Note: the PDK is modified. The flow below ran on ASAP7 with modified .lib files, in which the cells' delays, pin capacitances and power were randomly rescaled. The results are therefore not those of the original ASAP7. The other PDK files (.lef, .gds, wire RC) are unchanged.

<file path="src/rtl/uart_tx_fifo.sv">
// FIFO-buffered UART transmitter: start bit, DATA_BITS data bits LSB-first,
// optional parity and 1 or 2 stop bits, with frames sent back-to-back while words are queued.
module uart_tx_fifo #(
  parameter int DATA_BITS  = 8,
  parameter int BAUD       = 9600,
  parameter int SYS_CLK    = 12000000,
  parameter int PARITY     = 0,
  parameter int STOP_BITS  = 1,
  parameter int FIFO_DEPTH = 4
) (
  input  logic                            clk,
  input  logic                            rst,
  input  logic                            tx_valid,
  input  logic [DATA_BITS-1:0]            tx_data,
  output logic                            tx_ready,
  output logic                            tx_wire,
  output logic                            busy,
  output logic [$clog2(FIFO_DEPTH+1)-1:0] fifo_count
);
  localparam int CLKS_PER_BIT = SYS_CLK / BAUD;
  localparam int BAUD_W = (CLKS_PER_BIT > 1) ? $clog2(CLKS_PER_BIT) : 1;
  localparam int PTR_W  = $clog2(FIFO_DEPTH);
  localparam int CNT_W  = $clog2(FIFO_DEPTH + 1);
  localparam int BIT_W  = $clog2(DATA_BITS);

  typedef enum logic [2:0] {S_IDLE, S_START, S_DATA, S_PARITY, S_STOP} state_t;

  state_t               state;
  logic [DATA_BITS-1:0] mem [FIFO_DEPTH];
  logic [PTR_W-1:0]     wr_ptr;
  logic [PTR_W-1:0]     rd_ptr;
  logic [DATA_BITS-1:0] shift;
  logic                 parity_bit;
  logic [BAUD_W-1:0]    baud_cnt;
  logic [BIT_W-1:0]     bit_cnt;
  logic                 bit_done;
  logic                 last_stop;
  logic                 push;
  logic                 pop;

  assign tx_ready  = (fifo_count != CNT_W'(FIFO_DEPTH));
  assign push      = tx_valid && tx_ready;
  assign bit_done  = (baud_cnt == BAUD_W'(CLKS_PER_BIT - 1));
  assign last_stop = (state == S_STOP) && bit_done && (bit_cnt == BIT_W'(STOP_BITS - 1));
  // A pop starts a new frame either from idle or straight out of the final stop bit.
  assign pop       = (fifo_count != '0) && ((state == S_IDLE) || last_stop);

  always_ff @(posedge clk) begin
    if (push && !rst) begin
      mem[wr_ptr] <= tx_data;
    end
  end

  always_ff @(posedge clk) begin
    if (rst) begin
      wr_ptr     <= '0;
      rd_ptr     <= '0;
      fifo_count <= '0;
    end else begin
      if (push) wr_ptr <= wr_ptr + PTR_W'(1);
      if (pop)  rd_ptr <= rd_ptr + PTR_W'(1);
      fifo_count <= fifo_count + CNT_W'(push) - CNT_W'(pop);
    end
  end

  always_ff @(posedge clk) begin
    if (rst) begin
      state      <= S_IDLE;
      tx_wire    <= 1'b1;
      busy       <= 1'b0;
      shift      <= '0;
      parity_bit <= 1'b0;
      baud_cnt   <= '0;
      bit_cnt    <= '0;
    end else if (pop) begin
      state      <= S_START;
      tx_wire    <= 1'b0;
      busy       <= 1'b1;
      shift      <= mem[rd_ptr];
      parity_bit <= (^mem[rd_ptr]) ^ (PARITY == 1);
      baud_cnt   <= '0;
      bit_cnt    <= '0;
    end else begin
      baud_cnt <= bit_done ? '0 : baud_cnt + BAUD_W'(1);
      case (state)
        S_IDLE: begin
          tx_wire  <= 1'b1;
          busy     <= 1'b0;
          baud_cnt <= '0;
        end
        S_START: begin
          if (bit_done) begin
            state   <= S_DATA;
            tx_wire <= shift[0];
            bit_cnt <= '0;
          end
        end
        S_DATA: begin
          if (bit_done) begin
            if (bit_cnt == BIT_W'(DATA_BITS - 1)) begin
              bit_cnt <= '0;
              if (PARITY != 0) begin
                state   <= S_PARITY;
                tx_wire <= parity_bit;
              end else begin
                state   <= S_STOP;
                tx_wire <= 1'b1;
              end
            end else begin
              shift   <= shift >> 1;
              tx_wire <= shift[1];
              bit_cnt <= bit_cnt + BIT_W'(1);
            end
          end
        end
        S_PARITY: begin
          if (bit_done) begin
            state   <= S_STOP;
            tx_wire <= 1'b1;
            bit_cnt <= '0;
          end
        end
        S_STOP: begin
          if (bit_done) begin
            if (last_stop) begin
              state <= S_IDLE;
              busy  <= 1'b0;
            end else begin
              bit_cnt <= bit_cnt + BIT_W'(1);
            end
          end
        end
        default: state <= S_IDLE;
      endcase
    end
  end
endmodule
</file>
<file path="config.mk">
export PLATFORM = asap7
export DESIGN_NAME = uart_tx_fifo
export DESIGN_NICKNAME = d
export VERILOG_FILES = /design/src/rtl/uart_tx_fifo.sv
export SDC_FILE = /design/constraint.sdc
export NUM_CORES = 1
export LEC_CHECK = 0
export ABC_AREA = 1
export BUFFER_PORTS_ARGS = -buffer_cell BUFx2_ASAP7_75t_R
export CORE_MARGIN = 2
export CORE_UTILIZATION = 50
export CORNER = TC
export DETAILED_ROUTE_END_ITERATION = 12
export PLACE_DENSITY = 0.74
export RECOVER_POWER = 100
export SETUP_SLACK_MARGIN = 40.0
export SYNTH_ARGS = -nofsm -noshare
export SYNTH_HDL_FRONTEND = slang
export SYNTH_SLANG_ARGS = --single-unit
export TC_NLDM_LIB_FILES = /design/modified/asap7sc7p5t_AO_RVT_TT_nldm_211120.lib /design/modified/asap7sc7p5t_INVBUF_RVT_TT_nldm_220122.lib /design/modified/asap7sc7p5t_OA_RVT_TT_nldm_211120.lib /design/modified/asap7sc7p5t_SIMPLE_RVT_TT_nldm_211120.lib /design/modified/asap7sc7p5t_SEQ_RVT_TT_nldm_220123.lib
</file>
<file path="constraint.sdc">
# times in ps, capacitances in fF
create_clock -name clk -period 420 [get_ports clk]
set_input_delay 0 -clock clk [delete_from_list [all_inputs] [get_ports clk]]
set_output_delay 0 -clock clk [all_outputs]
set_load 1 [all_outputs]
</file>
<file path="asap7_excerpts/config.mk">
# From asap7/config.mk (excerpt)
# A value set with ?= is a default, which the design's own settings replace.
export DONT_USE_CELLS          = *x1p*_ASAP7* *xp*_ASAP7*
export DONT_USE_CELLS          += SDF* ICG*
export IO_PLACER_H             ?= M4
export IO_PLACER_V             ?= M5
export PLACE_DENSITY ?= 0.60
export MIN_ROUTING_LAYER       ?= M2
export MIN_CLK_ROUTING_LAYER   ?= M4
export MAX_ROUTING_LAYER       ?= M7
</file>
<file path="asap7_excerpts/tech.lef">
# From asap7/lef/asap7_tech_1x_201209.lef (excerpt)
LAYER M1
  TYPE ROUTING ;
  DIRECTION VERTICAL ;
  PITCH 0.036 ;
  WIDTH 0.018 ;
END M1
LAYER M2
  TYPE ROUTING ;
  DIRECTION HORIZONTAL ;
  WIDTH 0.018 ;
  PITCH 0.045 0.036 ;
END M2
LAYER M3
  TYPE ROUTING ;
  DIRECTION VERTICAL ;
  PITCH 0.036 ;
  WIDTH 0.018 ;
END M3
LAYER M4
  TYPE ROUTING ;
  DIRECTION HORIZONTAL ;
  PITCH 0.048 ;
  WIDTH 0.024 ;
END M4
LAYER M5
  TYPE ROUTING ;
  DIRECTION VERTICAL ;
  PITCH 0.048 ;
  WIDTH 0.024 ;
END M5
LAYER M6
  TYPE ROUTING ;
  DIRECTION HORIZONTAL ;
  PITCH 0.064 ;
  WIDTH 0.032 ;
END M6
LAYER M7
  TYPE ROUTING ;
  DIRECTION VERTICAL ;
  PITCH 0.064 ;
  WIDTH 0.032 ;
  TYPE ROUTING ;
  DIRECTION VERTICAL ;
END M7
# From asap7/lef/asap7sc7p5t_28_R_1x_220121a.lef (excerpt)
SITE asap7sc7p5t
  CLASS CORE ;
  SIZE 0.054 BY 0.270 ;
END asap7sc7p5t
</file>
<file path="asap7_excerpts/setRC.tcl">
# From asap7/setRC.tcl (excerpt)
# kohm/um and fF/um, for estimates until the routed wires are extracted.
set_layer_rc -layer M2 -resistance 4.62311E-02 -capacitance 1.84542E-01
set_layer_rc -layer M3 -resistance 3.63251E-02 -capacitance 1.53955E-01
set_layer_rc -layer M4 -resistance 2.03083E-02 -capacitance 1.89434E-01
set_layer_rc -layer M5 -resistance 1.93005E-02 -capacitance 1.71593E-01
set_layer_rc -layer M6 -resistance 1.18619E-02 -capacitance 1.76146E-01
set_layer_rc -layer M7 -resistance 1.25311E-02 -capacitance 1.47030E-01
set_wire_rc -signal -resistance 3.23151E-02 -capacitance 1.73323E-01
set_wire_rc -clock -resistance 5.13971E-02 -capacitance 1.44549E-01
</file>
<file path="asap7_excerpts/modified/cells.lib">
/* modified .lib (not the original values) */
/* Excerpt of the modified library that the flow read. Cells: for some kinds of gate, the type with
   the most total area after synthesis of the first run. It also covers part of the worst setup path
   after layout of the first run. Delay tables are given for some arcs of that path, cut to the rows
   and columns near its slews and loads. Further tables are examples, with their first few index
   points only. All files have the units and conditions of the first. Other cells, attributes and
   tables are omitted. */
/* /design/modified/asap7sc7p5t_AO_RVT_TT_nldm_211120.lib (modified) */
library (asap7sc7p5t_AO_RVT_TT_nldm_211120) {
  delay_model : table_lookup;
  capacitive_load_unit (1,ff);
  leakage_power_unit : "1pW";
  time_unit : "1ps";
  voltage_unit : "1V";
  input_threshold_pct_fall : 50;
  input_threshold_pct_rise : 50;
  nom_voltage : 0.7;
  output_threshold_pct_fall : 50;
  output_threshold_pct_rise : 50;
  slew_lower_threshold_pct_fall : 10;
  slew_lower_threshold_pct_rise : 10;
  slew_upper_threshold_pct_fall : 90;
  slew_upper_threshold_pct_rise : 90;
  lu_table_template (delay_template_7x7_x1) {
    variable_1 : input_net_transition;
    variable_2 : total_output_net_capacitance;
  }
  power_lut_template (power_template_7x7_x1) {
    variable_1 : input_transition_time;
    variable_2 : total_output_net_capacitance;
  }
  cell (AO21x1_ASAP7_75t_R) {
    area : 0.08748;
    leakage_power () {
      value : 196.559;
    }
    pin (Y) {
      direction : output;
      function : "(A1 * A2) + (B)";
      timing () {
        related_pin : "A1";
        timing_sense : positive_unate;
        timing_type : combinational;
        cell_rise (delay_template_7x7_x1) {
          index_1 ("5, 10");
          index_2 ("0.72, 1.44");
          values ( \
            "25.5793, 30.5999", \
            "27.279, 32.2971" \
          );
        }
      }
      internal_power () {
        related_pin : "B";
        when : "(!A1 * !A2)";
        rise_power (power_template_7x7_x1) {
          index_1 ("5, 10, 20");
          index_2 ("0.72, 1.44");
          values ( \
            "0.102083, 0.106177", \
            "0.0978811, 0.101744", \
            "0.0937644, 0.0970203" \
          );
        }
      }
    }
    pin (A1) {
      direction : input;
      capacitance : 0.578266;
    }
    pin (A2) {
      direction : input;
      capacitance : 0.592821;
    }
    pin (B) {
      direction : input;
      capacitance : 0.593566;
    }
  }
}
/* /design/modified/asap7sc7p5t_INVBUF_RVT_TT_nldm_220122.lib (modified) */
library (asap7sc7p5t_INVBUF_RVT_TT_nldm_211120) {
  lu_table_template (delay_template_7x7_x1) {
    variable_1 : input_net_transition;
    variable_2 : total_output_net_capacitance;
  }
  cell (BUFx3_ASAP7_75t_R) {
    area : 0.08748;
    pin (Y) {
      direction : output;
      function : "A";
      timing () {
        related_pin : "A";
        timing_sense : positive_unate;
        timing_type : combinational;
        cell_fall (delay_template_7x7_x1) {
          index_1 ("40, 80");
          index_2 ("1.44, 2.88");
          values ( \
            "29.9223, 32.3911", \
            "39.0101, 41.6661" \
          );
        }
      }
    }
    pin (A) {
      direction : input;
      capacitance : 0.635886;
    }
  }
  cell (BUFx4f_ASAP7_75t_R) {
    area : 0.11664;
    leakage_power () {
      value : 371.079;
    }
    pin (Y) {
      direction : output;
      function : "A";
    }
    pin (A) {
      direction : input;
      capacitance : 1.01423;
    }
  }
  cell (INVx1_ASAP7_75t_R) {
    area : 0.04374;
    leakage_power () {
      value : 56.2747;
    }
    pin (Y) {
      direction : output;
      function : "!A";
      timing () {
        related_pin : "A";
        timing_sense : negative_unate;
        timing_type : combinational;
        cell_rise (delay_template_7x7_x1) {
          index_1 ("5, 10, 20");
          index_2 ("0.72, 1.44, 2.88");
          values ( \
            "12.5019, 17.8127, 28.1917", \
            "15.7458, 21.0248, 31.3363", \
            "20.9837, 27.6362, 38.3079" \
          );
        }
      }
    }
    pin (A) {
      direction : input;
      capacitance : 0.582732;
    }
  }
}
/* /design/modified/asap7sc7p5t_OA_RVT_TT_nldm_211120.lib (modified) */
library (asap7sc7p5t_OA_RVT_TT_nldm_211120) {
  lu_table_template (delay_template_7x7_x1) {
    variable_1 : input_net_transition;
    variable_2 : total_output_net_capacitance;
  }
  cell (OAI22x1_ASAP7_75t_R) {
    area : 0.1458;
    leakage_power () {
      value : 158.35;
    }
    pin (Y) {
      direction : output;
      function : "(!A1 * !A2) + (!B1 * !B2)";
      timing () {
        related_pin : "A1";
        timing_sense : negative_unate;
        timing_type : combinational;
        cell_rise (delay_template_7x7_x1) {
          index_1 ("5, 10");
          index_2 ("0.72, 1.44");
          values ( \
            "18.6866, 24.0361", \
            "20.941, 26.3064" \
          );
        }
      }
    }
    pin (A1) {
      direction : input;
      capacitance : 1.09168;
    }
    pin (A2) {
      direction : input;
      capacitance : 1.23236;
    }
    pin (B1) {
      direction : input;
      capacitance : 0.998323;
    }
    pin (B2) {
      direction : input;
      capacitance : 1.14423;
    }
  }
}
/* /design/modified/asap7sc7p5t_SIMPLE_RVT_TT_nldm_211120.lib (modified) */
library (asap7sc7p5t_SIMPLE_RVT_TT_nldm_211120) {
  lu_table_template (delay_template_7x7_x1) {
    variable_1 : input_net_transition;
    variable_2 : total_output_net_capacitance;
  }
  power_lut_template (power_template_7x7_x1) {
    variable_1 : input_transition_time;
    variable_2 : total_output_net_capacitance;
  }
  cell (AND2x2_ASAP7_75t_R) {
    area : 0.08748;
    leakage_power () {
      value : 133.31;
    }
    pin (Y) {
      direction : output;
      function : "(A * B)";
      timing () {
        related_pin : "A";
        timing_sense : positive_unate;
        timing_type : combinational;
        cell_rise (delay_template_7x7_x1) {
          index_1 ("5, 10, 20");
          index_2 ("1.44, 2.88");
          values ( \
            "24.1346, 28.585", \
            "25.639, 30.076", \
            "28.5062, 32.9356" \
          );
        }
      }
    }
    pin (A) {
      direction : input;
      capacitance : 0.517159;
    }
    pin (B) {
      direction : input;
      capacitance : 0.563165;
    }
  }
  cell (NAND2x1_ASAP7_75t_R) {
    area : 0.08748;
    leakage_power () {
      value : 75.7255;
    }
    pin (Y) {
      direction : output;
      function : "(!A) + (!B)";
      timing () {
        related_pin : "A";
        timing_sense : negative_unate;
        timing_type : combinational;
        cell_rise (delay_template_7x7_x1) {
          index_1 ("10, 20");
          index_2 ("0.72, 1.44, 2.88");
          values ( \
            "12.939, 16.2148, 22.3803", \
            "16.8532, 20.0673, 26.3093" \
          );
        }
      }
    }
    pin (A) {
      direction : input;
      capacitance : 1.18822;
    }
    pin (B) {
      direction : input;
      capacitance : 1.1884;
    }
  }
  cell (NOR2x1_ASAP7_75t_R) {
    area : 0.08748;
    leakage_power () {
      value : 91.9103;
    }
    pin (Y) {
      direction : output;
      function : "(!A * !B)";
      internal_power () {
        related_pin : "B";
        rise_power (power_template_7x7_x1) {
          index_1 ("5, 10");
          index_2 ("0.72, 1.44");
          values ( \
            "0.287382, 0.293014", \
            "0.278271, 0.286937" \
          );
        }
      }
    }
    pin (A) {
      direction : input;
      capacitance : 0.821115;
    }
    pin (B) {
      direction : input;
      capacitance : 0.834088;
    }
  }
  cell (NOR3x2_ASAP7_75t_R) {
    area : 0.2916;
    pin (Y) {
      direction : output;
      function : "(!A * !B * !C)";
      timing () {
        related_pin : "A";
        timing_sense : negative_unate;
        timing_type : combinational;
        cell_rise (delay_template_7x7_x1) {
          index_1 ("10, 20, 40");
          index_2 ("1.44, 2.88, 5.76");
          values ( \
            "12.882, 16.4838, 23.6486", \
            "15.9276, 20.0665, 27.1157", \
            "19.6424, 25.0116, 33.8971" \
          );
        }
      }
    }
    pin (A) {
      direction : input;
      capacitance : 2.18354;
    }
    pin (B) {
      direction : input;
      capacitance : 2.13539;
    }
    pin (C) {
      direction : input;
      capacitance : 1.96987;
    }
  }
  cell (OR3x1_ASAP7_75t_R) {
    area : 0.08748;
    leakage_power () {
      value : 92.8593;
    }
    pin (Y) {
      direction : output;
      function : "(A) + (B) + (C)";
      timing () {
        related_pin : "A";
        timing_sense : positive_unate;
        timing_type : combinational;
        cell_rise (delay_template_7x7_x1) {
          index_1 ("5, 10, 20");
          index_2 ("0.72, 1.44, 2.88");
          values ( \
            "17.9613, 22.0927, 29.9439", \
            "20.2235, 24.3471, 32.2107", \
            "24.1048, 28.2384, 36.1106" \
          );
        }
      }
    }
    pin (A) {
      direction : input;
      capacitance : 0.567849;
    }
    pin (B) {
      direction : input;
      capacitance : 0.53094;
    }
    pin (C) {
      direction : input;
      capacitance : 0.531214;
    }
  }
  cell (XOR2x2_ASAP7_75t_R) {
    area : 0.16038;
    leakage_power () {
      value : 418.766;
    }
    pin (Y) {
      direction : output;
      function : "(A * !B) + (!A * B)";
      timing () {
        related_pin : "A";
        timing_sense : positive_unate;
        timing_type : combinational;
        when : "!B";
        cell_rise (delay_template_7x7_x1) {
          index_1 ("5, 10");
          index_2 ("1.44, 2.88");
          values ( \
            "34.268, 40.0797", \
            "36.0626, 41.8703" \
          );
        }
      }
    }
    pin (A) {
      direction : input;
      capacitance : 0.976087;
    }
    pin (B) {
      direction : input;
      capacitance : 1.03035;
    }
  }
}
/* /design/modified/asap7sc7p5t_SEQ_RVT_TT_nldm_220123.lib (modified) */
library (asap7sc7p5t_SEQ_RVT_TT_nldm_220123) {
  lu_table_template (delay_template_7x7) {
    variable_1 : input_net_transition;
    variable_2 : total_output_net_capacitance;
  }
  power_lut_template (passive_power_template_7x1) {
    variable_1 : input_transition_time;
  }
  cell (DFFHQNx1_ASAP7_75t_R) {
    area : 0.2916;
    leakage_power () {
      value : 282.577;
    }
    pin (QN) {
      direction : output;
      function : "IQN";
      timing () {
        related_pin : "CLK";
        timing_sense : non_unate;
        timing_type : rising_edge;
        cell_fall (delay_template_7x7) {
          index_1 ("40, 80");
          index_2 ("0.72, 1.44, 2.88");
          values ( \
            "83.506, 91.2907, 103.677", \
            "94.9908, 102.818, 115.212" \
          );
        }
      }
    }
    pin (CLK) {
      direction : input;
      capacitance : 0.488978;
      internal_power () {
        when : "(!D * !QN)";
        fall_power (passive_power_template_7x1) {
          index_1 ("5, 10");
          values ( \
            "0.694343, 0.69019" \
          );
        }
      }
    }
    pin (D) {
      direction : input;
      capacitance : 0.575587;
    }
    ff (IQN,IQNN) {
      clocked_on : "CLK";
      next_state : "!D";
    }
  }
}
</file>
# results with the modified .lib
# ---- Word level (Yosys, flattened, before mapping)
# Memories as Yosys holds them, arrays and structs flattened. A register that Yosys moved wholly into a read port is not among the register bits.
# Cells that the tools add are included.
dict set report classes {
  n_reduce_logical 24
  n_eq_ne 23
  addsub 6
  mux 32
  bitwise 1
}
# op count
set op_table {}
lappend op_table {{$mux W3} 11}
lappend op_table {{$mux W8} 4}
lappend op_table {{$ne A3 B3 Y1 const B} 7}
lappend op_table {{$ne A2 B2 Y1 const B} 9}
lappend op_table {{$pmux W3 S5} 1}
lappend op_table {{$reduce_and A7 Y1} 2}
lappend op_table {{$add A11 B1 Y11 const B} 1}
lappend op_table {{$eq A11 B11 Y1 const B} 1}
lappend op_table {{$mux W1} 11}
lappend op_table {{$pmux W3 S3} 1}
lappend op_table {{$reduce_bool A3 Y1} 3}
lappend op_table {{$eq A3 B2 Y1 const B} 2}
lappend op_table {{$eq A3 B3 Y1 const B} 2}
lappend op_table {{$logic_not A3 Y1} 2}
lappend op_table {{$reduce_and A3 Y1} 2}
lappend op_table {{$logic_and A1 B1 Y1} 5}
lappend op_table {{$reduce_and A5 Y1} 1}
lappend op_table {{$reduce_bool A5 Y1} 1}
lappend op_table {{$add A2 B1 Y2 const B} 2}
lappend op_table {{$mux W2} 2}
lappend op_table {{$pmux W1 S4} 1}
lappend op_table {{$reduce_and A4 Y1} 1}
lappend op_table {{$reduce_bool A2 Y1} 2}
lappend op_table {{$reduce_or A2 Y1} 2}
lappend op_table {{10 further kinds} 10}
dict set report totals {
  mem_count 1
  output_inout_bits 6
  reg_bits 34
  word_cells 97
  ramBits 32
  input_bits 11
}
# name words word_bits read_ports rd_clocked_by_memory_dff write_ports line
set mem_list {}
lappend mem_list {mem 4 8 1 1 1 29} ;# logic [DATA_BITS-1:0] mem [FIFO_DEPTH];

# ---- Logic depth before layout (Yosys ltp)
# Gate-level depths: netlist of the first run.
dict set report logic_depth {
  ltp_word 7
  depth_mapped 12
}

# ---- Worst setup path before layout of the first run
# Ideal clock, no wire load.
dict set report synth_path {
  kind {flip-flop to flip-flop}
  start {register state[0]}
  end {register shift[1]}
  path_stages_with_launch 11
  setup_time_ps 31.6
  period_less_slack_ps 421.0
  arrival_ps 389.3
  setup_slack_ps -1.0
  path_cell_list {DFFHQNx1 NAND2x2 NOR2x2 NAND2x2 NOR3x2 NOR2x2 NOR2x2 AOI21x1 BUFx6f AOI211x1 NOR2x2}
}
dict set report synth_via {
  elab_chain_cells 7
  word_cells_on_any_way 12
  cone_classes {eq/ne (3); mux (1); reduce/logical (8)}
}
# element line
set synth_lines {}
lappend synth_lines {{start: declaration} 28} ;# state_t state;
lappend synth_lines {{start signal: assignment} 68} ;# state <= S_IDLE;
lappend synth_lines {{start signal: assignment} 76} ;# state <= S_START;
lappend synth_lines {{start signal: assignment} 93} ;# state <= S_DATA;
lappend synth_lines {{$eq A3 B3 Y1} 44} ;# assign last_stop = (state == S_STOP) && bit_done && (bit_cnt == BIT_W'(STOP_BITS - 1));
lappend synth_lines {{$logic_and A1 B1 Y1 (2 in a row)} 44}
lappend synth_lines {{$logic_or A1 B1 Y1} 46} ;# assign pop = (fifo_count != '0) && ((state == S_IDLE) || last_stop);
lappend synth_lines {{$logic_and A1 B1 Y1} 46}
lappend synth_lines {{$ne A2 B2 Y1 (no source line) / $reduce_bool A2 Y1 (equally long branches)} n/a}
lappend synth_lines {{$reduce_and A3 Y1 (no source line)} n/a}
lappend synth_lines {{end signal: assignment} 79} ;# shift <= mem[rd_ptr];
lappend synth_lines {{end signal: assignment} 110} ;# shift <= shift >> 1;
lappend synth_lines {{end: declaration} 32} ;# logic [DATA_BITS-1:0] shift;
# Several ways; a longest one is shown, not always the timed one.
# A chain may end at the register's enable or synchronous reset.

# ---- Worst setup path after layout of the first run
dict set report layout_path {
  start {register baud_cnt[1]}
  end {register state[0]}
}
dict set report layout_via {
  elab_chain_cells 7
  word_cells_on_any_way 14
  cone_classes {eq/ne (8); mux (1); reduce/logical (5)}
}
# element line
set layout_lines {}
lappend layout_lines {{start: declaration} 34} ;# logic [BAUD_W-1:0] baud_cnt;
lappend layout_lines {{start signal: assignment} 84} ;# baud_cnt <= bit_done ? '0 : baud_cnt + BAUD_W'(1);
lappend layout_lines {{$eq A11 B11 Y1 (*)} 43} ;# assign bit_done = (baud_cnt == BAUD_W'(CLKS_PER_BIT - 1));
lappend layout_lines {{$logic_and A1 B1 Y1 (2 in a row)} 44}
lappend layout_lines {{$logic_or A1 B1 Y1} 46}
lappend layout_lines {{$logic_and A1 B1 Y1} 46}
lappend layout_lines {{$ne A3 B3 Y1 (no source line) / $ne A2 B2 Y1 (equally long branches)} n/a}
lappend layout_lines {{$reduce_and A7 Y1 (no source line)} n/a}
# Every way passes the cells marked *; elsewhere a longest branch is shown, timed or not.

# ---- Use of the excerpt's cells after synthesis of the first run
# cell_type count total_area_um2
set synth_cells_by_type {}
lappend synth_cells_by_type {DFFHQNx1 68 19.829}
lappend synth_cells_by_type {NOR2x1 82 7.173}
lappend synth_cells_by_type {AO21x1 63 5.511}
lappend synth_cells_by_type {NAND2x1 23 2.012}
lappend synth_cells_by_type {AND2x2 19 1.662}
lappend synth_cells_by_type {INVx1 21 0.919}
lappend synth_cells_by_type {OAI22x1 6 0.875}
lappend synth_cells_by_type {NOR3x2 2 0.583}
lappend synth_cells_by_type {OR3x1 6 0.525}
lappend synth_cells_by_type {XOR2x2 3 0.481}
lappend synth_cells_by_type {BUFx4f 4 0.467}
lappend synth_cells_by_type {BUFx3 4 0.350}
lappend synth_cells_by_type {{other types (20)} 85 10.177}
lappend synth_cells_by_type {{all cells} 386 50.563}

# ---- Cell delays on the worst setup path of the routed design of the first run
# With extracted wires. A load is pins plus wire; the timer also models wire resistance, so a delay can differ from the table's value at that load.
dict set report layout_launch {
  kind {flip-flop to flip-flop}
  launch_clk_at_ps 69.5
}
# cell_type arc edge_in_out input_wire_delay_ps input_transition_ps fanout output_load_fF cell_delay_ps t_out_ps
set layout_arcs {}
lappend layout_arcs {DFFHQNx1 {CLK -> QN} {rise -> fall} 0.0 40.8 2 1.73 94.0 163.4}
lappend layout_arcs {BUFx3 {A -> Y} {fall -> fall} 0.2 40.8 1 1.61 30.3 194.0}
lappend layout_arcs {NAND2x1 {A -> Y} {fall -> rise} 0.2 10.2 1 1.25 15.4 209.6}
lappend layout_arcs {NOR2x1 {B -> Y} {rise -> fall} 0.2 25.7 1 2.78 25.3 235.0}
lappend layout_arcs {NAND2x2 {A -> Y} {fall -> rise} 0.5 32.6 2 2.93 24.5 260.1}
lappend layout_arcs {NOR3x2 {A -> Y} {rise -> fall} 0.1 26.0 2 2.42 20.1 280.4}
lappend layout_arcs {NOR2x2 {B -> Y} {fall -> rise} 0.2 31.1 3 3.92 24.9 305.4}
lappend layout_arcs {NOR2x2 {B -> Y} {rise -> fall} 0.6 32.4 6 5.54 28.0 334.1}
lappend layout_arcs {BUFx6f {A -> Y} {fall -> fall} 0.3 41.0 4 7.22 32.4 366.7}
lappend layout_arcs {NOR3x2 {A -> Y} {fall -> rise} 0.7 15.5 2 3.62 20.2 387.6}
lappend layout_arcs {NOR2x2 {B -> Y} {rise -> fall} 0.3 36.6 4 3.24 23.6 411.4}
lappend layout_arcs {NOR2x1 {B -> Y} {fall -> rise} 0.2 24.8 1 1.18 18.6 430.2}
lappend layout_arcs {NOR2x1 {B -> Y} {rise -> fall} 0.2 22.4 1 1.00 16.0 446.4}
lappend layout_arcs {NOR2x1 {B -> Y} {fall -> rise} 0.1 15.7 1 0.64 12.9 459.4}
dict set report layout_capture {
  arrival_ps 459.4
  required_time_ps 469.0
  setup_slack_ps 9.6
}

# results with the modified .lib
==> metrics.md, run 1 <==
| Metric | Value |
|---|---|
| CTS sink cnt | `68` |
| Skew-Pair Late Insertion Delay | `71 ps` |
| Antenna Violating Nets Remaining | `0` |
| Clk_skew | `7.51 ps` |
| Crit end category | `register` |
| Clock share of power | `13.9%` |
| Root buffer selected by CTS | `BUFx2` |
| Status | `complete, no violations` |
| First-pass GRT wire length | `1460 um` |
| Placer congestion estimate | `0.516` |
| Max-slew violation count | `0` |
| Initial drt markers | `66` |
| Core Area | `97.1 um2` |
| Final Cycle Share | `97.7%` |
| Final instance area | `62.0 um2` |
| PwrDens | `18,000 mW/mm2` |
| Sw Share | `35.2%` |
| RSZ-0062 raised after global routing | `true` |
| Final setup viols | `0` |
| Cell chain of the critical path | `BUFx3 -> NAND2x1 -> NOR2x1 -> NAND2x2 -> NOR3x2 -> NOR2x2 -> NOR2x2 -> BUFx6f -> NOR3x2 -> NOR2x2 -> NOR2x1 -> NOR2x1 -> NOR2x1` |
| Clock Path Buffers | `2` |
| Power share of the sequential group | `38.9%` |
| Min cycle time layout | `410 ps` |
| Post-route setup slack | `9.56 ps` |
| Max H-tree Level | `3` |
| Cells on worst reg2reg path | `13` |
| DRC Markers | `0` |
| Crit-path max FO | `6` |
| Internal power | `721 uW` |
| Combinational Power Share | `47.2%` |
| Synth warn | `1` |
| Unique cell type count in the Yosys netlist | `32` |
| Fmax | `2440 MHz` |
| Worst slew pin tran | `120 ps` |
| FILL cells | `466` |
| Global-route usage over all layers | `5.51%` |
| Worst-path clk slew | `41 ps` |
| Setup TNS Final | `0 ps` |
| Final net count | `491` |
| DP HPWL | `552 um` |
| Cells after synthesis | `386` |
| Psw | `392 uW` |
| CP startpoint kind | `register` |
| Combinational family with the most area after synthesis | `simple AND/OR/NAND/NOR gates` |
| Simple-Gate Fraction of Synth Area | `35.3%` |
| Hold Fails Final Rpt | `0` |
| Routed WL per cell | `1.52 um` |
| Slew margin rel. | `62.5%` |
| CP Data Required Time | `469 ps` |
| Port bufs | `16` |
| Via count | `3,312` |
| Vias per cell | `5.95` |
| Worst path slowest cell | `DFFHQNx1` |
| Synth Cell Area | `50.6 um2` |
| Area grow syn2layout | `22.5%` |
| Num CTS Buffers | `9` |
| Hold Crit Class | `in -> reg` |
| Drt pass-1 iters | `4` |
| DIE AREA | `198 um2` |
| Adder-cell share of the synthesized area | `0%` |
| Grt total ovfl | `0` |
| Layout cell share with drive strength beyond 1 | `37.7%` |
| Die Ht | `14.1 um` |
| Worst slack at placement | `-12.1 ps` |
| Post-synthesis compound-gate area fraction | `18.0%` |
| Most frequent CP cell | `NOR2x1` |
| I/O pin count | `17` |
| CP max stage delay | `94 ps` |
| Worst hold stages | `5` |
| Std cell rows | `36` |
| Leak pwr | `0.0680 uW` |
| Number of global-route vias before repair | `3,278` |
| VDD IR-drop max | `0.00655 V` |
| Register area share after synthesis | `39.2%` |
| CP Class | `reg -> reg` |
| Max_cap viols | `0` |
| ANT cells | `0` |
| Post-synthesis xor/xnor area fraction | `0.952%` |
| Yosys reg bits | `68` |
| Starting Density | `52.1%` |
| Placement Cell Area | `54.4 um2` |
| Largest net degree at the start of global routing | `17` |
| TritonCTS clock tree | `built` |
| Die width | `14.1 um` |
| Final wirelength | `846 um` |
| Syn_nets | `397` |
| Mean Syn Cell Area | `0.131 um2` |
| Worst EP arrival | `459 ps` |
==> cell type report <==
class	count	area [um2]	share of cell area (%)
multi-input cells	271	28.0	45.1
flip-flops and latches	68	19.8	32.0
repair buffers	98	8.12	13.1
well taps	72	2.10	3.39
inverters	31	1.62	2.61
clock buffers	12	1.60	2.59
clock inverters	4	0.627	1.01
repair inverters	1	0.0729	0.118
==> Yosys cell counts, drive strengths merged <==
cell | number | area [um2]
DFFHQN | 68 | 19.8
AOI211 | 7 | 1.22
XOR2 | 3 | 0.481
BUF | 16 | 1.69
OR3 | 6 | 0.525
OA21 | 3 | 0.306
AOI22 | 2 | 0.292
NAND3 | 2 | 0.452
AND2 | 19 | 1.66
INV | 31 | 1.59
OAI22 | 6 | 0.875
NAND2 | 29 | 2.89
OR4 | 2 | 0.204
NOR2 | 94 | 8.92
NOR3 | 8 | 1.55
OA211 | 1 | 0.117
AOI21 | 5 | 0.583
AND3 | 19 | 1.66
AO21 | 65 | 5.72
==> power groups by stage <==
stage | clock network (uW) | logic, uW | registers (uW)
floorplan | 0 | 431 | 446
global placement | 0 | 461 | 448
detailed placement | 0 | 467 | 449
CTS | 155 | 515 | 436
global route | 162 | 554 | 438
finish | 154 | 526 | 433
==> final timing paths <==
path | from | endpoint | slack [ps]
worst max-delay path | baud_cnt[1]$_SDFF_PP0_ | state[0]$_SDFFE_PP0P_ | 10
worst min-delay path | rst | register | 4
worst min register to register | rd_ptr[1]$_SDFFE_PP0P_ | rd_ptr[1]$_SDFFE_PP0P_ | 93
worst max register to register | baud_cnt[1]$_SDFF_PP0_ | state[0]$_SDFFE_PP0P_ | 10
==> critical path, delay by kind of cell (launching register included) <==
family,cells,cell delay [ps]
flops,1,94
simple gates,11,230
buf+inv,2,63
==> through the flow <==
| stage | cells | hold WS, ps | utilization, % | power, uW |
|---|---|---|---|---|
| 2_1_floorplan | 386 | 14.1 | - | 878 |
| 3_3_place_gp | 483 | 39.3 | 56.0 | 909 |
| 3_5_place_dp | 483 | 39.4 | 56.0 | 915 |
| 4_1_cts | 547 | 2.21 | 62.7 | 1110 |
| 5_1_grt | 557 | 0.426 | 63.8 | 1150 |
| 6_report | 557 | 4.41 | 63.8 | 1110 |
==> flip-flops by register name, summed over array words and instances (netlist names), named ones only <==
register    cells
mem            32
wr_ptr          2
rd_ptr          2
busy            1
state           3
baud_cnt       11
tx_wire         1
shift           8
fifo_count      3
bit_cnt         3
==> cells by family after synthesis <==
| logic type | after synthesis |
|---|---|
| XOR/XNOR | 3 |
| flip-flops | 68 |
| AO/OA/AOI/OAI | 89 |
| AND/OR/NAND/NOR | 179 |
| buffers and inverters | 47 |
==> routing by layer <==
layer | wire [um] | vias to the layer above | global-route usage (%)
M7 | 0 | - | 0
M5 | 14 | 0 | 1.29
M6 | 0 | 0 | 0
M1 | - | 1442 | -
M2 | 349 | 1762 | 11.9
M4 | 50 | 19 | 1.80
M3 | 431 | 89 | 11.6
==> placed cells by master (no fill, tap or decap) <==
cell type	n
INVx6	1
DFFHQNx1	67
OR3x2	2
NOR3x1	5
AOI211x1	7
XOR2x2	3
OA211x2	1
AOI22x1	2
NAND3x2	1
NOR3x2	3
OA21x2	3
INVx2	5
BUFx3	47
OR4x1	2
INVx3	2
AND3x1	19
NAND3x1	1
OAI22x1	6
DFFHQNx2	1
NAND2x2	7
INVx4	2
AO21x1	63
AND2x2	19
AO21x2	2
NOR2x2	17
CKINVDCx5p33	1
NOR2x1	77
BUFx2	57
AOI21x1	5
INVx5	3
BUFx6f	4
NAND2x1	22
OR3x1	4
INVx1	22
BUFx24	2
==> timing repair <==
item / CTS / global route
hold buffers: 27 / 0
gates resized for setup: 9 / 10
endpoints found under the setup margin: 31 / 63
pin swaps: 13 / 29
gates cloned: 1 / 1
hold endpoints to repair: 46 / 0
setup buffers: 20 / 9
No activity file was read; power rests on OpenSTA's default activity.
==> run 2, diff against run 1 <==
--- a/config.mk
+++ b/config.mk
@@ -8,10 +8,10 @@
 export ABC_AREA = 1
 export BUFFER_PORTS_ARGS = -buffer_cell BUFx2_ASAP7_75t_R
 export CORE_MARGIN = 2
-export CORE_UTILIZATION = 50
+export CORE_UTILIZATION = 55
 export CORNER = TC
 export DETAILED_ROUTE_END_ITERATION = 12
-export PLACE_DENSITY = 0.74
+export PLACE_DENSITY = 0.79
 export RECOVER_POWER = 100
 export SETUP_SLACK_MARGIN = 40.0
 export SYNTH_ARGS = -nofsm -noshare
# results with the modified .lib
==> metrics.md, run 2 (synthesis results as in run 1) <==
| Metric | Value |
|---|---|
| Status | `complete, no violations` |
| Number of global-route vias before repair | `3,290 (+0.37%)` |
| I/O pin count | `17 (unchanged)` |
| Largest net degree at the start of global routing | `17 (unchanged)` |
| Hold Fails Final Rpt | `0 (unchanged)` |
| DP HPWL | `560 um (+1.4%)` |
| Final setup viols | `0 (unchanged)` |
| Drt pass-1 iters | `4 (unchanged)` |
| Starting Density | `58.0% (+5.9 points)` |
| Min cycle time layout | `401 ps (-9.58 ps)` |
| Max-slew violation count | `0 (unchanged)` |
| Core Area | `87.2 um2 (-10%)` |
| CP Class | `reg -> reg` |
| Antenna Violating Nets Remaining | `0 (unchanged)` |
| CP startpoint kind | `register` |
| Global-route usage over all layers | `5.70% (+0.19 points)` |
| Skew-Pair Late Insertion Delay | `71 ps (about the same)` |
| Largest regs | `mem (32), baud_cnt (11), shift (8)` |
| Grt total ovfl | `0 (unchanged)` |
| Commonest non-fill, non-tap cell in the layout | `NOR2x1` |
| Crit end category | `register` |
| DIE AREA | `185 um2 (-6.5%)` |
| Num CTS Buffers | `9 (unchanged)` |
| Std cell rows | `34 (-5.6%)` |
| Fmax | `2490 MHz (+2.4%)` |
| Post-route setup slack | `19.1 ps (+9.58 ps)` |
| First-pass GRT wire length | `1400 um (-4.2%)` |
| Combinational Power Share | `47.9% (+0.7 points)` |
| TritonCTS clock tree | `built` |
| Placer congestion estimate | `0.523 (+1.3%)` |
| Final net count | `489 (-0.41%)` |
| Vias per cell | `6.11 (+2.7%)` |
| Max_cap viols | `0 (unchanged)` |
| Psw | `391 uW (-0.40%)` |
| R2R Setup Slk | `19 ps (+10 ps)` |
| Clock share of power | `12.3% (-1.6 points)` |
| Slew margin rel. | `60.9% (-1.5 points)` |
| Hold WS | `2.92 ps (-1.49 ps)` |
| Most frequent cells in the layout | `NOR2x1 (79), DFFHQNx1 (67), AO21x1 (63), BUFx2 (63), BUFx3 (38)` |
| Die Ht | `13.6 um (-3.3%)` |
| Max H-tree Level | `3 (unchanged)` |
| Area grow syn2layout | `20.5%` |
| Final Cycle Share | `95.4% (-2.3 points)` |
| Initial drt markers | `74 (+12%)` |
| Max reg flops | `32 (unchanged)` |
| ANT cells | `0 (unchanged)` |
| Sw Share | `35.7% (+0.47 points)` |
| Die width | `13.6 um (-3.3%)` |
| Worst EP arrival | `450 ps (-10 ps)` |
| Largest Register | `mem` |
| Power share of the sequential group | `39.8% (+0.9 points)` |
| Clk_skew | `8.40 ps (+0.890 ps)` |
| Layout cell share with drive strength beyond 1 | `36.4% (-1.3 points)` |
| Internal power | `704 uW (-2.4%)` |
| PwrDens | `18,000 mW/mm2 (-0.10%)` |
| Crit-path max FO | `5 (-1)` |
| Root buffer selected by CTS | `BUFx2` |
| DRC Markers | `0 (unchanged)` |
| Clock Path Buffers | `2 (unchanged)` |
| Routed WL per cell | `1.51 um (-0.82%)` |
| Via count | `3,364 (+1.6%)` |
| Worst slack at placement | `-8.73 ps (+3.33 ps)` |
| Final wirelength | `830 um (-1.9%)` |
| CTS sink cnt | `68 (unchanged)` |
| VDD IR-drop max | `0.00562 V (-14%)` |
| CP Data Required Time | `469 ps (about the same)` |
| Worst slew pin tran | `125 ps (+4.83 ps)` |
| Tot Pwr | `1090 uW (-1.7%)` |
| Hold Crit Class | `in -> reg` |
| Port bufs | `16 (unchanged)` |
| Worst-path clk slew | `40 ps (about the same)` |
| RSZ-0062 raised after global routing | `true` |
| Leak pwr | `0.0655 uW (-3.7%)` |
-- run 2: cell types whose count changed in the layout (fill, tap and decap cells not counted), moves of 2 or more --
cell	change
BUFx2	+6
BUFx3	-9
INVx3	+2
INVx4	-2
NOR2x1	+2
NOR2x2	-2
-- run 2: final cells by class --
class	count	area, um2
Clock inverter	5	0.729
Timing Repair Buffer	96	7.84
Fill cell	411	26.3
Tap cell	68	1.98
Multi-Input combinational cell	271	27.7
Sequential cell	68	19.8
Timing Repair inverter	1	0.0437
Clock buffer	11	1.21
Inverter	31	1.59
-- run 2: through the flow --
stage | std cells | setup TNS [ps] | utilization, % | instance area [um2]
floorplan | 386 | 0 | - | 50.7
CTS | 542 | 0 | 69.1 | 60.3
global placement | 479 | -16.3 | 62.2 | 54.3
detailed placement | 479 | -51.1 | 62.2 | 54.3
finish | 551 | 0 | 69.9 | 60.9
global route | 551 | 0 | 69.9 | 60.9
-- run 2: per-layer routing --
layer	track usage, %	vias up	wire length (um)
M1	-	1439	-
M2	11.8	1801	327
M3	12.4	98	438
M4	1.61	26	44
M5	1.60	0	19
M6	0	0	0
M7	0	-	0
-- run 2: timing repair --
action | in CTS | in global routing
endpoints found under the hold margin | 46 | 1
cloned | 0 | 2
setup buffers | 20 | 6
setup endpoints to repair | 27 | 58
hold buffers | 27 | 1
resized for setup | 5 | 12
pin swaps | 14 | 8
-- run 2: worst paths after layout --
check,from,end,cells after the start
hold reg to reg,rd_ptr[1]$_SDFFE_PP0P_,register,2
setup / recovery,baud_cnt[7]$_SDFF_PP0_,baud_cnt[4]$_SDFF_PP0_,7
hold / removal,rst,state[0]$_SDFFE_PP0P_,4
setup reg to reg,baud_cnt[7]$_SDFF_PP0_,baud_cnt[4]$_SDFF_PP0_,7
-- run 2: critical path: stages (launching register included) --
cell and delay, ps:
DFFHQNx1 101, INVx2 37, NAND3x2 33, BUFx2 30, NOR2x1 20, OR3x1 55, INVx1 58, AND3x1 46
-- run 2: power groups by stage --
stage | Sequential [uW] | Clock, uW | Combinational (uW)
floorplan | 446 | 0 | 431
global placement | 448 | 0 | 460
detailed placement | 448 | 0 | 465
CTS | 435 | 135 | 519
global route | 440 | 142 | 551
finish | 435 | 135 | 524
==> run 3, diff against run 2 <==
--- a/config.mk
+++ b/config.mk
@@ -8,10 +8,10 @@
 export ABC_AREA = 1
 export BUFFER_PORTS_ARGS = -buffer_cell BUFx2_ASAP7_75t_R
 export CORE_MARGIN = 2
-export CORE_UTILIZATION = 55
+export CORE_UTILIZATION = 30
 export CORNER = TC
 export DETAILED_ROUTE_END_ITERATION = 12
-export PLACE_DENSITY = 0.79
+export PLACE_DENSITY = 0.51
 export RECOVER_POWER = 100
 export SETUP_SLACK_MARGIN = 40.0
 export SYNTH_ARGS = -nofsm -noshare
# results with the modified .lib
==> metrics.md, run 3 (synthesis results as in run 1) <==
| Metric | Value |
|---|---|
| Status | `complete, no violations` |
| CP Data Required Time | `481 ps (+12 ps)` |
| TritonCTS clock tree | `built` |
| Worst slew pin tran | `152 ps (+27.0 ps)` |
| Largest net degree at the start of global routing | `17 (unchanged)` |
| CTS sink cnt | `68 (unchanged)` |
| Min cycle time layout | `401 ps (-0.223 ps)` |
| Largest Register | `mem` |
| Area of the multi-input gates | `27.8 um2 (+0.47%)` |
| Clock share of power | `14.4% (+2.1 points)` |
| Slew margin rel. | `52.5% (-8.4 points)` |
| ANT cells | `0 (unchanged)` |
| Post-route setup slack | `19.4 ps (+0.223 ps)` |
| Worst-path clk slew | `25 ps (-16 ps)` |
| CP Class | `reg -> reg` |
| Max H-tree Level | `3 (unchanged)` |
| Vias per cell | `5.82 (-4.7%)` |
| Area grow syn2layout | `22.6%` |
| Clk_skew | `3.96 ps (-4.44 ps)` |
| Register area | `19.8 um2 (unchanged)` |
| DIE AREA | `288 um2 (+56%)` |
| Root buffer selected by CTS | `BUFx4` |
| Routed WL per cell | `1.58 um (+4.6%)` |
| Via count | `3,352 (-0.36%)` |
| DRC Markers | `0 (unchanged)` |
| Drt pass-1 iters | `2 (-2)` |
| Die Ht | `17.0 um (+25%)` |
| Combinational Power Share | `47.1% (-0.8 points)` |
| Core Area | `164 um2 (+88%)` |
| Clock Path Buffers | `2 (unchanged)` |
| Initial drt markers | `50 (-32%)` |
| Hold Fails Final Rpt | `0 (unchanged)` |
| M3 wire length | `447 um (+2.1%)` |
| Port bufs | `16 (unchanged)` |
| Global-route usage over all layers | `4.12% (-1.6 points)` |
| M4 wire length | `47 um (+6.8%)` |
| Tot Pwr | `1140 uW (+3.8%)` |
| Setup TNS Final | `0 ps (unchanged)` |
| Number of global-route vias before repair | `3,201 (-2.7%)` |
| Skew-Pair Late Insertion Delay | `68 ps (-3 ps)` |
| Max-slew violation count | `0 (unchanged)` |
| Fmax | `2500 MHz (about the same)` |
| Power share of the sequential group | `38.4% (-1.4 points)` |
| Num CTS Buffers | `9 (unchanged)` |
| Max reg flops | `32 (unchanged)` |
| M2 WL | `393 um (+20%)` |
| I/O pin count | `17 (unchanged)` |
| Most frequent cells in the layout | `NOR2x1 (80), DFFHQNx1 (67), AO21x1 (63)` |
| Commonest non-fill, non-tap cell in the layout | `NOR2x1` |
| Std cell rows | `47 (+38%)` |
| Hold WS | `4.79 ps (+1.87 ps)` |
| PwrDens | `18,300 mW/mm2 (+2.1%)` |
| Final Cycle Share | `95.4% (about the same)` |
| Leak pwr | `0.0664 uW (+1.4%)` |
| DP HPWL | `612 um (+9.3%)` |
| Worst EP arrival | `462 ps (+12 ps)` |
| Starting Density | `30.9% (-27 points)` |
| Final wirelength | `908 um (+9.4%)` |
| Crit-path max FO | `16 (+11)` |
| Crit end category | `register` |
| CP startpoint kind | `register` |
| Placer congestion estimate | `0.520 (-0.50%)` |
| Layout cell share with drive strength beyond 1 | `35.9% (-0.55 points)` |
| First-pass GRT wire length | `1510 um (+7.6%)` |
| RSZ-0062 raised after global routing | `true` |
| Grt total ovfl | `0 (unchanged)` |
| Util after Layout | `37.8% (-32 points)` |
| Antenna Violating Nets Remaining | `0 (unchanged)` |
| Largest regs | `mem (32), baud_cnt (11), shift (8)` |
| Hold Crit Class | `in -> reg` |
| VDD IR-drop max | `0.00335 V (-40%)` |
| Internal power | `748 uW (+6.3%)` |
| Final net count | `489 (unchanged)` |
| Sw Share | `34.1% (-1.6 points)` |
| Worst slack at placement | `-3.81 ps (+4.92 ps)` |
| Psw | `387 uW (-0.78%)` |
| Final setup viols | `0 (unchanged)` |
| Die width | `17.0 um (+25%)` |
| Max_cap viols | `0 (unchanged)` |
| FILL cells | `795 (+93%)` |
run 3: cell types whose count changed in the layout (fill, tap and decap cells not counted), sizes merged:
cell | before | now
CKINVDC | 1 | 0
BUF | 107 | 109
INV | 36 | 34
run 3: worst paths after layout:
| path | start | end | slack, ps | cells past startpoint |
|---|---|---|---|---|
| worst max-delay path | fifo_count[0]$_SDFF_PP0_ | mem[0][5]$_DFFE_PP_ | 19 | 8 |
| worst min-delay path | rst | shift[2]$_SDFFE_PP0P_ | 5 | 4 |
| worst max register to register | fifo_count[0]$_SDFF_PP0_ | mem[0][5]$_DFFE_PP_ | 19 | 8 |
| worst min register to register | rd_ptr[1]$_SDFFE_PP0P_ | register | 93 | 2 |
run 3: power by group through the flow:
stage	registers (uW)	clock network, uW	logic [uW]
2_1_floorplan	446	0	431
3_3_place_gp	449	0	468
6_report	437	164	535
5_1_grt	442	174	565
4_1_cts	438	168	539
3_5_place_dp	450	0	470
run 3: final cells by class:
cell class / count / area share (%)
flip-flops and latches: 68 / 32.0
multi-input cells: 271 / 44.9
well taps: 94 / 4.42
inverters: 31 / 2.47
repair buffers: 96 / 12.6
clock inverters: 2 / 0.235
clock buffers: 13 / 3.27
repair inverters: 1 / 0.0706
run 3: worst max-delay path, stage by stage (launching register included):
cell,delay (ps)
DFFHQNx2,104
NAND2x2,24
INVx1,40
NAND2x2,24
AND3x1,47
AND3x1,38
BUFx2,47
NOR2x1,23
AO21x1,40
run 3: what timing repair did:
action                                  in CTS  in global routing
setup buffers                               24                  3
pin swaps                                   18                  7
endpoints found under the hold margin       42                  0
hold buffers                                26                  0
endpoints found under the setup margin      21                 52
cloned                                       1                  1
resized for setup                            8                  6
run 3: metrics by stage:
step,cell area [um2],cells
after global routing,62.0,576
after global placement,55.1,506
after detailed placement,55.1,506
after CTS,61.8,572
after floorplan,50.7,386
final,62.0,576
run 3: routing by layer:
layer / global-route usage (%) / vias to the layer above
M7: 0 / -
M2: 8.89 / 1808
M6: 0 / 0
M1: - / 1437
M4: 1.84 / 21
M3: 8.12 / 84
M5: 1.15 / 2
